`config.mk`:
```
export PLATFORM = asap7
export DESIGN_NAME = risc_sequencer
export DESIGN_NICKNAME = d
export VERILOG_FILES = /design/src/rtl/risc_sequencer_pkg.sv /design/src/rtl/risc_sequencer.sv
export SDC_FILE = /design/constraint.sdc
export NUM_CORES = 1
export LEC_CHECK = 0
export BUFFER_PORTS_ARGS = -buffer_cell BUFx4_ASAP7_75t_R
export CAP_MARGIN = 30
export CORE_MARGIN = 2
export CORE_UTILIZATION = 30
export CORNER = TC
export CTS_BUF_LIST = BUFx4_ASAP7_75t_R
export DETAILED_ROUTE_END_ITERATION = 12
export HOLD_SLACK_MARGIN = 6.0
export PLACE_DENSITY = 0.6
export SETUP_SLACK_MARGIN = 40.0
export SYNTH_ARGS = -nofsm -noshare
export SYNTH_HDL_FRONTEND = slang
export SYNTH_SLANG_ARGS = --single-unit
```
`constraint.sdc`:
```
# times in ps, capacitances in fF
create_clock -name Clk -period 250 [get_ports Clk]
set_input_delay 12.5 -clock Clk [delete_from_list [all_inputs] [get_ports Clk]]
set_output_delay 12.5 -clock Clk [all_outputs]
set_load 10 [all_outputs]
```
`src/rtl/risc_sequencer_pkg.sv`:
```
// risc_sequencer_pkg: shared state codes and instruction-field constants for the RISC core
package risc_sequencer_pkg;

   typedef enum logic [2:0] {
      RESET_STATE = 3'd0,
      FETCH_INSTR = 3'd1,
      READ_OPS    = 3'd2,
      EXECUTE     = 3'd3,
      WRITEBACK   = 3'd4,
      FETCH_WAIT  = 3'd5,
      HALTED      = 3'd6
   } State_Type;

   localparam int OPC_HI   = 31;
   localparam int OPC_LO   = 30;
   localparam int HALT_BIT = 26;

   function automatic logic is_halt_instr(input logic [31:0] instr);
      return (instr[OPC_HI:OPC_LO] == 2'b00) && instr[HALT_BIT];
   endfunction

endpackage

```
`src/rtl/risc_sequencer.sv`:
```
// risc_sequencer: instruction sequencer with PC, fetch handshake, halt/step and fetch timeout
module risc_sequencer
   import risc_sequencer_pkg::*;
#(
   parameter int PC_W          = 8,
   parameter int FETCH_TIMEOUT = 16,
   parameter int CNT_W         = 16
) (
   input  logic             Clk,
   input  logic             Reset,
   input  logic [31:0]      Crnt_Instrn,
   input  logic             PC_Load,
   input  logic [PC_W-1:0]  PC_Load_Val,
   input  logic             Instr_Ack,
   input  logic             Halt_Req,
   input  logic             Resume,
   input  logic             Step_Mode,
   output logic [2:0]       Current_State,
   output logic             Instr_Req,
   output logic [PC_W-1:0]  Instr_Addr,
   output logic             Halted,
   output logic             Fetch_Err,
   output logic [CNT_W-1:0] Instr_Count
);

   State_Type        state_q, state_d;
   logic [PC_W-1:0]  pc_q, pc_d;
   logic [CNT_W-1:0] count_q, count_d;
   logic             ferr_q, ferr_d;
   logic             pend_q, pend_d;
   logic [7:0]       to_q, to_d;

   assign Current_State = state_q;
   assign Instr_Req     = state_q == FETCH_WAIT;
   assign Halted        = state_q == HALTED;
   assign Instr_Addr    = pc_q;
   assign Fetch_Err     = ferr_q;
   assign Instr_Count   = count_q;

   // next state, PC/count update, timeout counting and halt bookkeeping
   always_comb begin
      state_d = state_q;
      pc_d    = pc_q;
      count_d = count_q;
      ferr_d  = ferr_q;
      to_d    = to_q;
      pend_d  = pend_q | (Halt_Req && state_q != WRITEBACK && state_q != HALTED);
      case (state_q)
         RESET_STATE: begin
            state_d = FETCH_WAIT;
            to_d    = '0;
         end
         FETCH_WAIT: begin
            if (Instr_Ack) begin
               state_d = FETCH_INSTR;
            end else if (to_q == 8'(FETCH_TIMEOUT - 1)) begin
               state_d = HALTED;
               ferr_d  = 1'b1;
            end else begin
               to_d = to_q + 8'd1;
            end
         end
         FETCH_INSTR: state_d = READ_OPS;
         READ_OPS:    state_d = EXECUTE;
         EXECUTE:     state_d = WRITEBACK;
         WRITEBACK: begin
            pc_d    = PC_Load ? PC_Load_Val : pc_q + PC_W'(1);
            count_d = count_q + CNT_W'(1);
            state_d = (is_halt_instr(Crnt_Instrn) || pend_q || Halt_Req || Step_Mode) ? HALTED : FETCH_WAIT;
            to_d    = '0;
         end
         HALTED: begin
            if (Resume && !Halt_Req && !ferr_q) begin
               state_d = FETCH_WAIT;
               to_d    = '0;
            end
         end
         default: state_d = RESET_STATE;
      endcase
      if (state_d == HALTED) pend_d = 1'b0;
   end

   // state register; reset aborts any in-flight instruction
   always_ff @(posedge Clk) begin
      if (Reset) begin
         state_q <= RESET_STATE;
         pc_q    <= '0;
         count_q <= '0;
         ferr_q  <= 1'b0;
         pend_q  <= 1'b0;
         to_q    <= '0;
      end else begin
         state_q <= state_d;
         pc_q    <= pc_d;
         count_q <= count_d;
         ferr_q  <= ferr_d;
         pend_q  <= pend_d;
         to_q    <= to_d;
      end
   end

endmodule
```
==> qor.yml, run 1 <==
synth_cell_types: 32
avgSynthCellArea_um2: 0.118
clock_sinks: 37
routabilityCongestion: 0.535
grt_pass1_vias: 2267
vias_per_cell: 5.91
route.detailed.wl_per_inst_um: 1.64
cellLeakagePower_nw: 45.6
fmax_mhz: 3710
hold_violations: 0
synth_nets: 296
htreeDepth: 2
tightest_slew_ps: 127
grtUsageTotal_pct: 4.26
dpl-instance-area_um2: 38.1
io_buffer_count: 47
crit_path_end_kind: "flip-flop"
yosysTopAreaCell: "DFFHQNx1"
hold_depth: 3
fin_ws_ps: -19.4
maxSlewViolCount: 0
worstReg2RegEnd: "Instr_Count[13]$_SDFFE_PP0P_"
synth_area_leaders: "DFFHQNx1 (37%), INVx1 (7.3%), AO21x1 (6.9%), OR3x1 (6.9%), AND3x1 (4.5%)"
syn_area_um2: 29.3
grt_pass1_wl_mm: 1.09
die_w_um: 13.9
final_common_cell: "BUFx4"
drt-m2-wl_um: 290
wl_m3_um: 305
rsz0062_at_grt: "yes"
worstHoldStart: "Reset"
p_total_uw: 542
drive_above_1_share_pct: 43.1
cts_made_buffers: 5
maxCapViolCount: 0
crit_path_start_kind: "flip-flop"
power.density_mw_per_mm2: 13000
final_cell_area_um2: 41.8
grt_max_degree: 20
crit_type: "reg -> reg"
postRouteAntennaNets: 0
clk_pin_slew_ps: 26
r2r_slack_ps: -19
outcome: "finished with violations"
final_nets: 387
grt.overflow.total: 0
place_hpwl_um: 518
finalCritPeriodShare_pct: 108
drtPass1Iterations: 2
drc: 0
core_region_area_um2: 95.5
ys_seq_elements: 37
diodes: 0
cts.path.max_buffers: 2
violations: "negative setup slack"
final_core_util_pct: 43.7
die_area_um2: 193
clk_latency_ps: 57
path_max_fanout: 8
max_slew_margin_pct: 60.3
final_cell_mix: "BUFx4 (46), INVx1 (44), DFFHQNx1 (36), BUFx3 (29)"
yosysSeqAreaShare_pct: 36.8
first_iter_violations: 48
place_ws_ps: -31.4
wl_m4_um: 57
required_ps: 294
synth_top_area_share_pct: 36.8
dieHeight_um: 13.9
vias: 2442
ys.flop_type: "DFFHQNx1"
reg2reg_depth: 7
tritoncts: "done"
hold_slack_ps: 8.83
io_pins: 77
hold_class: "in -> reg"
post-place-cells: 385
wirelength_um: 678
row_count: 36
cp.arrival_ps: 314
fin_cells: 413
hold_end: "Current_State[1]$_SDFF_PP0_"
start_util_pct: 30.7
synthCells: 249
fin_setup_tns_ps: -166
cts-root-buf: "BUFx4"
period_minus_slack_ps: 269
area_delta_synth_final_pct: 42.5
finClkSkew_ps: 4.24
yosys_warnings: 1
finalSetupViolations: 24
r2r-start: "Current_State[0]$_SDFF_PP0_"
ys_async_sr_fraction_pct: 0
vdd_drop_max_v: 0.00341
[cells by family (layout without fill, tap and decap cells)]
family / Yosys count / count (layout) / synth area share, %
flip-flops: 37 / 37 / 36.8
buffers and inverters: 62 / 154 / 10.6
AND/OR/NAND/NOR: 84 / 84 / 26.5
XOR/XNOR: 8 / 8 / 4.48
AO/OA/AOI/OAI: 58 / 58 / 21.6
[Yosys cell counts (3+ instances only)]
cell type  instances
AOI21x1            9
INVx1             49
OAI21x1            6
AO21x1            23
OR3x1             23
BUFx2              7
OA211x2            4
AND2x2            12
OR5x1              5
AO32x1             4
OR2x2              6
NAND2x1            9
OA21x2             3
AND3x1            15
XNOR2x2            5
BUFx3              3
OR4x1              4
NOR2x1             4
AO221x1            5
DFFHQNx1          37
[power by group]
| group | leakage, nW | internal [mW] | switching [mW] |
|---|---|---|---|
| registers | 8.21 | 0.194 | 0.00922 |
| clock network | 0.827 | 0.0408 | 0.0638 |
| logic | 36.6 | 0.115 | 0.119 |
| total | 45.6 | 0.350 | 0.192 |
[flip-flops by register name, summed over array words and instances, names as in the netlist]
signal / count
Instr_Count: 16
Instr_Addr: 8
to_q: 8
Current_State: 3
Fetch_Err: 1
pend_q: 1
[per-layer routing]
metal  GRT usage (%)  vias up  share of wire [%]
M1                 -     1020                  -
M2              9.87     1276                 43
M3              7.67      118                 45
M4              1.73       28                8.4
M5              1.64        0                3.7
M6                 0        0                  0
M7                 0        -                  0
[how the worst max path moves through the flow]
stage | from | to | slack (ps)
floorplan | Instr_Count[0]$_SDFFE_PP0P_ | Instr_Count[8]$_SDFFE_PP0P_ | -29
global placement | Instr_Count[0]$_SDFFE_PP0P_ | Instr_Count[13]$_SDFFE_PP0P_ | -29
detailed placement | Instr_Count[1]$_SDFFE_PP0P_ | Instr_Count[13]$_SDFFE_PP0P_ | -31
CTS | Current_State[0]$_SDFF_PP0_ | Instr_Count[12]$_SDFFE_PP0P_ | -25
global route | Instr_Count[1]$_SDFFE_PP0P_ | Instr_Count[13]$_SDFFE_PP0P_ | -27
finish | Current_State[0]$_SDFF_PP0_ | Instr_Count[13]$_SDFFE_PP0P_ | -19
[what timing repair did]
action	CTS	global route
setup endpoints to repair	40	42
pin swaps	19	13
hold endpoints to repair	11	10
hold buffers	1	4
gates resized for setup	18	16
setup buffers	8	7
[area by class of cell]
class	count	area (µm²)
tap	72	2.10
fill	511	53.8
timing repair buffer	94	10.1
multi-input combinational	150	15.5
sequential	37	10.8
clock buffer	5	0.510
clock inverter	3	0.219
inverter	52	2.57
[worst max-delay path, cell delays in order (launching register included)]
cell and delay (ps):
DFFHQNx2 62, BUFx6f 22, INVx8 6, OR5x1 47, BUFx6f 25, OR5x1 46
XNOR2x2 30, AND2x2 19
(Power assumes the default switching activity.)
==> run 2: changes to the inputs <==
--- a/config.mk
+++ b/config.mk
@@ -7,13 +7,14 @@
 export LEC_CHECK = 0
 export BUFFER_PORTS_ARGS = -buffer_cell BUFx4_ASAP7_75t_R
 export CAP_MARGIN = 30
-export CORE_MARGIN = 2
+export CORE_MARGIN = 1
 export CORE_UTILIZATION = 30
 export CORNER = TC
 export CTS_BUF_LIST = BUFx4_ASAP7_75t_R
 export DETAILED_ROUTE_END_ITERATION = 12
 export HOLD_SLACK_MARGIN = 6.0
-export PLACE_DENSITY = 0.6
+export PLACE_DENSITY = 0.58
+export REMOVE_ABC_BUFFERS = 1
 export SETUP_SLACK_MARGIN = 40.0
 export SYNTH_ARGS = -nofsm -noshare
 export SYNTH_HDL_FRONTEND = slang
==> constraint.sdc (replaced) <==
# times in ps, capacitances in fF
create_clock -name Clk -period 350 [get_ports Clk]
set_input_delay 17.5 -clock Clk [delete_from_list [all_inputs] [get_ports Clk]]
set_output_delay 17.5 -clock Clk [all_outputs]
set_load 10 [all_outputs]
==> run 2 against run 1 <==
The run now ends clean. First-iteration DRC count fell by 15%. Clock skew decreased by 0.99 ps. Combinational power decreased by 48%. Critical path type unchanged. Fmax shrank 9.8%. Global-route usage grew 0.98 points. Highest routed layer unchanged.
==> qor.yml, run 2 (same netlist as run 1, synthesis figures left out) <==
drive_above_1_share_pct: 33.0  # -10 points
hold_violations: 0  # unchanged
routabilityCongestion: 0.503  # -5.9%
required_ps: 397  # +102 ps
fmax_mhz: 3350  # -9.8%
htreeDepth: 2  # unchanged
maxSlewViolCount: 0  # unchanged
final_cell_area_um2: 36.8  # -12%
tightest_slew_ps: 121  # -6.44 ps
vias_per_cell: 6.07  # +2.6%
postRouteAntennaNets: 0  # unchanged
final_core_util_pct: 38.6  # -5.1 points
cts.path.max_buffers: 2  # unchanged
vdd_drop_max_v: 0.00237  # -30%
die_area_um2: 141  # -27%
die_w_um: 11.9  # -14%
finalCritPeriodShare_pct: 85.4  # -22 points
hold_end: "pend_q$_SDFF_PP0_"
cts_made_buffers: 5  # unchanged
wirelength_um: 592  # -13%
diodes: 0  # unchanged
place_ws_ps: 48.0  # +79.4 ps
clock_sinks: 37  # unchanged
grt_pass1_vias: 2175  # -4.1%
r2r-start: "Instr_Count[0]$_SDFFE_PP0P_"
rsz0062_at_grt: "no"
cts_setup_buffers: 0  # -8
cp-startpoint: "Instr_Count[0]$_SDFFE_PP0P_"
core_region_area_um2: 95.5  # unchanged
worstReg2RegEnd: "Instr_Count[13]$_SDFFE_PP0P_"
tritoncts: "done"
dieHeight_um: 11.9  # -14%
crit_type: "reg -> reg"
max_slew_margin_pct: 62.3  # +2.0 points
dpl-instance-area_um2: 35.7  # -6.4%
final_nets: 349  # -9.8%
power.density_mw_per_mm2: 9320  # -28%
drtPass1Iterations: 3  # +1
r2r_slack_ps: 51  # +71 ps
maxCapViolCount: 0  # unchanged
finalSetupViolations: 0  # -100%
period_minus_slack_ps: 299  # +29.4 ps
crit_path_start_kind: "flip-flop"
final_cell_mix: "BUFx4 (52), INVx1 (49), DFFHQNx1 (37), OR3x1 (23), AO21x1 (23)"
crit_path_end_kind: "flip-flop"
largest_reg_flops: 16  # unchanged
fin_ws_ps: 51.2  # +70.6 ps
grt_pass1_wl_um: 970  # -11%
drc: 0  # unchanged
route.detailed.wl_per_inst_um: 1.58  # -3.8%
first_iter_violations: 41  # -15%
outcome: "completed"
worstHoldStart: "Halt_Req"
reg2reg_depth: 6  # -1
cts-root-buf: "BUFx4"
grt_max_degree: 20  # unchanged
cellLeakagePower_nw: 35.1  # -23%
clk_pin_slew_ps: 23  # -2 ps
area_delta_synth_final_pct: 25.7
io_pins: 77  # unchanged
finClkSkew_ps: 3.26  # -0.985 ps
vias: 2276  # -6.8%
grt.overflow.total: 0  # unchanged
hold_depth: 4  # +1
row_count: 36  # unchanged
hold_class: "in -> reg"
io_buffer_count: 47  # unchanged
hold_slack_ps: 8.47  # -0.354 ps
final_common_cell: "BUFx4"
path_max_fanout: 11  # +3
cts_resized: 0  # -18
place_hpwl_um: 442  # -15%
holdBufCountCts: 6  # +5
grtUsageTotal_pct: 5.24  # +0.98 points
cp.arrival_ps: 345  # +32 ps
clk_latency_ps: 56  # about the same
fin_setup_tns_ps: 0  # +166 ps
start_util_pct: 30.7  # unchanged
-- run 2: worst max-delay path by stage --
stage                                        end  slack [ps]  depth (start not counted)
floorplan           Instr_Count[12]$_SDFFE_PP0P_          -4                          5
global placement    Instr_Count[13]$_SDFFE_PP0P_          48                          6
detailed placement  Instr_Count[13]$_SDFFE_PP0P_          48                          6
CTS                 Instr_Count[13]$_SDFFE_PP0P_          51                          6
global route        Instr_Count[13]$_SDFFE_PP0P_          42                          6
finish              Instr_Count[13]$_SDFFE_PP0P_          51                          6
-- run 2: worst max-delay path, cell delays in order (launching register included) --
cell and delay (ps):
DFFHQNx1 66, OR3x1 40, OR5x1 55, BUFx3 32, OR5x1 48, XNOR2x2 30
AND2x2 19
-- run 2: through the flow --
step           instances  power [mW]
2_1_floorplan        239       0.243
3_3_place_gp         361       0.274
3_5_place_dp         361       0.274
4_1_cts              375       0.346
5_1_grt              375       0.355
6_report             375       0.343
-- run 2: per-layer routing --
| metal | routed length, µm | part of all wire, % | track usage, % | up-vias |
|---|---|---|---|---|
| M7 | 0 | 0 | 0 | - |
| M4 | 53 | 9.0 | 2.00 | 28 |
| M3 | 269 | 45 | 10.2 | 98 |
| M6 | 0 | 0 | 0 | 0 |
| M2 | 248 | 42 | 11.9 | 1207 |
| M5 | 22 | 3.7 | 1.53 | 0 |
| M1 | - | - | - | 943 |
-- run 2: cell type report --
| type | instances | area (µm²) |
|---|---|---|
| inverters | 52 | 2.33 |
| clock buffers | 5 | 0.510 |
| multi-input cells | 150 | 15.4 |
| flip-flops and latches | 37 | 10.8 |
| repair buffers | 56 | 5.50 |
| fillers | 518 | 58.7 |
| well taps | 72 | 2.10 |
| clock inverters | 3 | 0.204 |
-- run 2: report_power, final --
part           switching (mW)  internal (mW)
registers             0.00930          0.138
clock network          0.0448         0.0290
logic                  0.0721         0.0496
==> run 3: changes to the inputs <==
--- a/config.mk
+++ b/config.mk
@@ -8,14 +8,15 @@
 export BUFFER_PORTS_ARGS = -buffer_cell BUFx4_ASAP7_75t_R
 export CAP_MARGIN = 30
 export CORE_MARGIN = 1
-export CORE_UTILIZATION = 30
+export CORE_UTILIZATION = 57
 export CORNER = TC
 export CTS_BUF_LIST = BUFx4_ASAP7_75t_R
 export DETAILED_ROUTE_END_ITERATION = 12
 export HOLD_SLACK_MARGIN = 6.0
-export PLACE_DENSITY = 0.58
+export PLACE_DENSITY = 0.94
 export REMOVE_ABC_BUFFERS = 1
 export SETUP_SLACK_MARGIN = 40.0
 export SYNTH_ARGS = -nofsm -noshare
 export SYNTH_HDL_FRONTEND = slang
 export SYNTH_SLANG_ARGS = --single-unit
+export TNS_END_PERCENT = 50
==> run 3 against run 2 <==
Core utilization is 34 points higher. Via count rose by 4.0%. Worst hold slack got worse by 0.49 ps. Sequential share of layout area rose by 0.56 points. Count of clock-buffer cells in the layout increased by 1. Total power down 0.92%. Fmax fell by 0.67%. Register-to-register slack worse by 2 ps. Cell count shrank 5.9%.
==> qor.yml, run 3 (same netlist as run 1, synthesis figures left out) <==
worstReg2RegEnd: "Instr_Count[13]$_SDFFE_PP0P_"
hold_depth: 4  # unchanged
maxCapViolCount: 0  # unchanged
multi_input_area_um2: 15.4  # unchanged
drt-m2-wl_um: 210  # -15%
row_count: 26  # -28%
postRouteAntennaNets: 0  # unchanged
grt_max_degree: 20  # unchanged
tightest_slew_ps: 118  # -2.55 ps
period_minus_slack_ps: 301  # +2.03 ps
dpl-instance-area_um2: 35.2  # -1.4%
grtUsageTotal_pct: 8.29  # +3.0 points
wl_m4_um: 63  # +19%
rsz0062_at_grt: "no"
io_buffer_count: 47  # unchanged
cts_setup_buffers: 0  # unchanged
route.detailed.wl_per_inst_um: 1.55  # -1.8%
maxSlewViolCount: 0  # unchanged
tritoncts: "done"
finalCritPeriodShare_pct: 86.0  # +0.58 points
wirelength_um: 547  # -7.6%
cp.arrival_ps: 345  # about the same
p_total_uw: 340  # -0.92%
final_cell_area_um2: 36.2  # -1.9%
core_region_area_um2: 50.0  # -48%
io_pins: 77  # unchanged
die_w_um: 9.17  # -23%
crit_path_start_kind: "flip-flop"
start_util_pct: 58.6  # +28 points
drc: 0  # unchanged
hold_violations: 0  # unchanged
r2r_slack_ps: 49  # -2 ps
final_common_cell: "BUFx4"
power.density_mw_per_mm2: 9400  # +0.96%
crit_type: "reg -> reg"
grt.overflow.total: 0  # unchanged
grt_pass1_vias: 2183  # +0.37%
path_max_fanout: 11  # unchanged
htreeDepth: 2  # unchanged
drtPass1Iterations: 3  # unchanged
fin_ws_ps: 49.1  # -2.03 ps
clock_sinks: 37  # unchanged
clk_latency_ps: 55  # about the same
hold_end: "Instr_Addr[6]$_SDFFE_PP0P_"
dieHeight_um: 9.17  # -23%
area_delta_synth_final_pct: 23.4
wl_m3_um: 249  # -7.4%
crit_path_end_kind: "flip-flop"
vias_per_cell: 6.70  # +10%
largest_reg_flops: 16  # unchanged
first_iter_violations: 61  # +49%
routabilityCongestion: 0.541  # +7.6%
clk_pin_slew_ps: 21  # -2 ps
cts-root-buf: "BUFx4"
grt_pass1_wl_um: 937  # -3.4%
reg2reg_depth: 6  # unchanged
vias: 2366  # +4.0%
cellLeakagePower_nw: 35.0  # -0.16%
die_area_um2: 84.1  # -40%
final_cell_mix: "BUFx4 (53), INVx1 (49), DFFHQNx1 (37), OR3x1 (23), AO21x1 (23)"
finalSetupViolations: 0  # unchanged
diodes: 0  # unchanged
cts.path.max_buffers: 2  # unchanged
cts_made_buffers: 5  # unchanged
fmax_mhz: 3320  # -0.67%
final_nets: 348  # -0.29%
r2r-start: "Instr_Count[0]$_SDFFE_PP0P_"
n_fill_cell: 258  # -50%
drive_above_1_share_pct: 32.6  # -0.45 points
required_ps: 394  # -3 ps
outcome: "completed"
regArea_um2: 10.8  # unchanged
place_ws_ps: 50.1  # +2.12 ps
max_slew_margin_pct: 63.1  # +0.80 points
hold_class: "in -> reg"
finClkSkew_ps: 2.70  # -0.554 ps
vdd_drop_max_v: 0.00245  # +3.6%
worstHoldStart: "PC_Load_Val[6]"
place_hpwl_um: 417  # -5.7%
## run 3: layout make-up
class	instances	share of cell area [%]
clock buffer	6	1.69
clock inverter	1	0.161
inverter	52	6.45
multi-input combinational	150	42.6
sequential	37	29.8
tap	52	4.19
timing repair buffer	55	15.0
## run 3: power breakdown
| group | total (mW) | switching, mW | internal (mW) |
|---|---|---|---|
| clock network | 0.0703 | 0.0387 | 0.0316 |
| logic | 0.123 | 0.0731 | 0.0503 |
| registers | 0.146 | 0.00775 | 0.139 |
| total | 0.340 | 0.120 | 0.220 |
## run 3: metal layers
metal  share of wire, %  global-route usage [%]  vias to the layer above
M1                    -                       -                      941
M3                   46                    14.5                      166
M4                   12                    3.50                       25
M5                  4.2                    3.35                        0
M7                    0                       0                        -
M2                   38                    19.3                     1234
M6                    0                       0                        0
## run 3: through the flow
stage	setup TNS (ps)	instances	utilization (%)	hold WS, ps
floorplan	-6.67	239	-	12.2
global placement	0	342	70.3	50.3
detailed placement	0	342	70.3	49.9
CTS	0	353	72.3	6.71
global route	0	353	72.3	6.71
finish	0	353	72.3	7.98
## run 3: timing repair
action	CTS	global route
hold buffers	4	0
hold endpoints to repair	6	0
resized for setup	0	0
## run 3: worst max-delay path by stage
| stage | start | endpoint | slack [ps] |
|---|---|---|---|
| 2_1_floorplan | Current_State[1]$_SDFF_PP0_ | Instr_Count[12]$_SDFFE_PP0P_ | -4 |
| 3_3_place_gp | Instr_Count[0]$_SDFFE_PP0P_ | Instr_Count[13]$_SDFFE_PP0P_ | 49 |
| 3_5_place_dp | Instr_Count[0]$_SDFFE_PP0P_ | Instr_Count[13]$_SDFFE_PP0P_ | 50 |
| 4_1_cts | Instr_Count[0]$_SDFFE_PP0P_ | Instr_Count[13]$_SDFFE_PP0P_ | 51 |
| 5_1_grt | Instr_Count[0]$_SDFFE_PP0P_ | Instr_Count[13]$_SDFFE_PP0P_ | 43 |
| 6_report | Instr_Count[0]$_SDFFE_PP0P_ | Instr_Count[13]$_SDFFE_PP0P_ | 49 |
## run 3: worst max-delay path: stages (launching register included)
cell,delay [ps]
DFFHQNx1,65
OR3x1,39
OR5x1,55
BUFx3,32
OR5x1,49
XNOR2x2,31
AND2x2,19
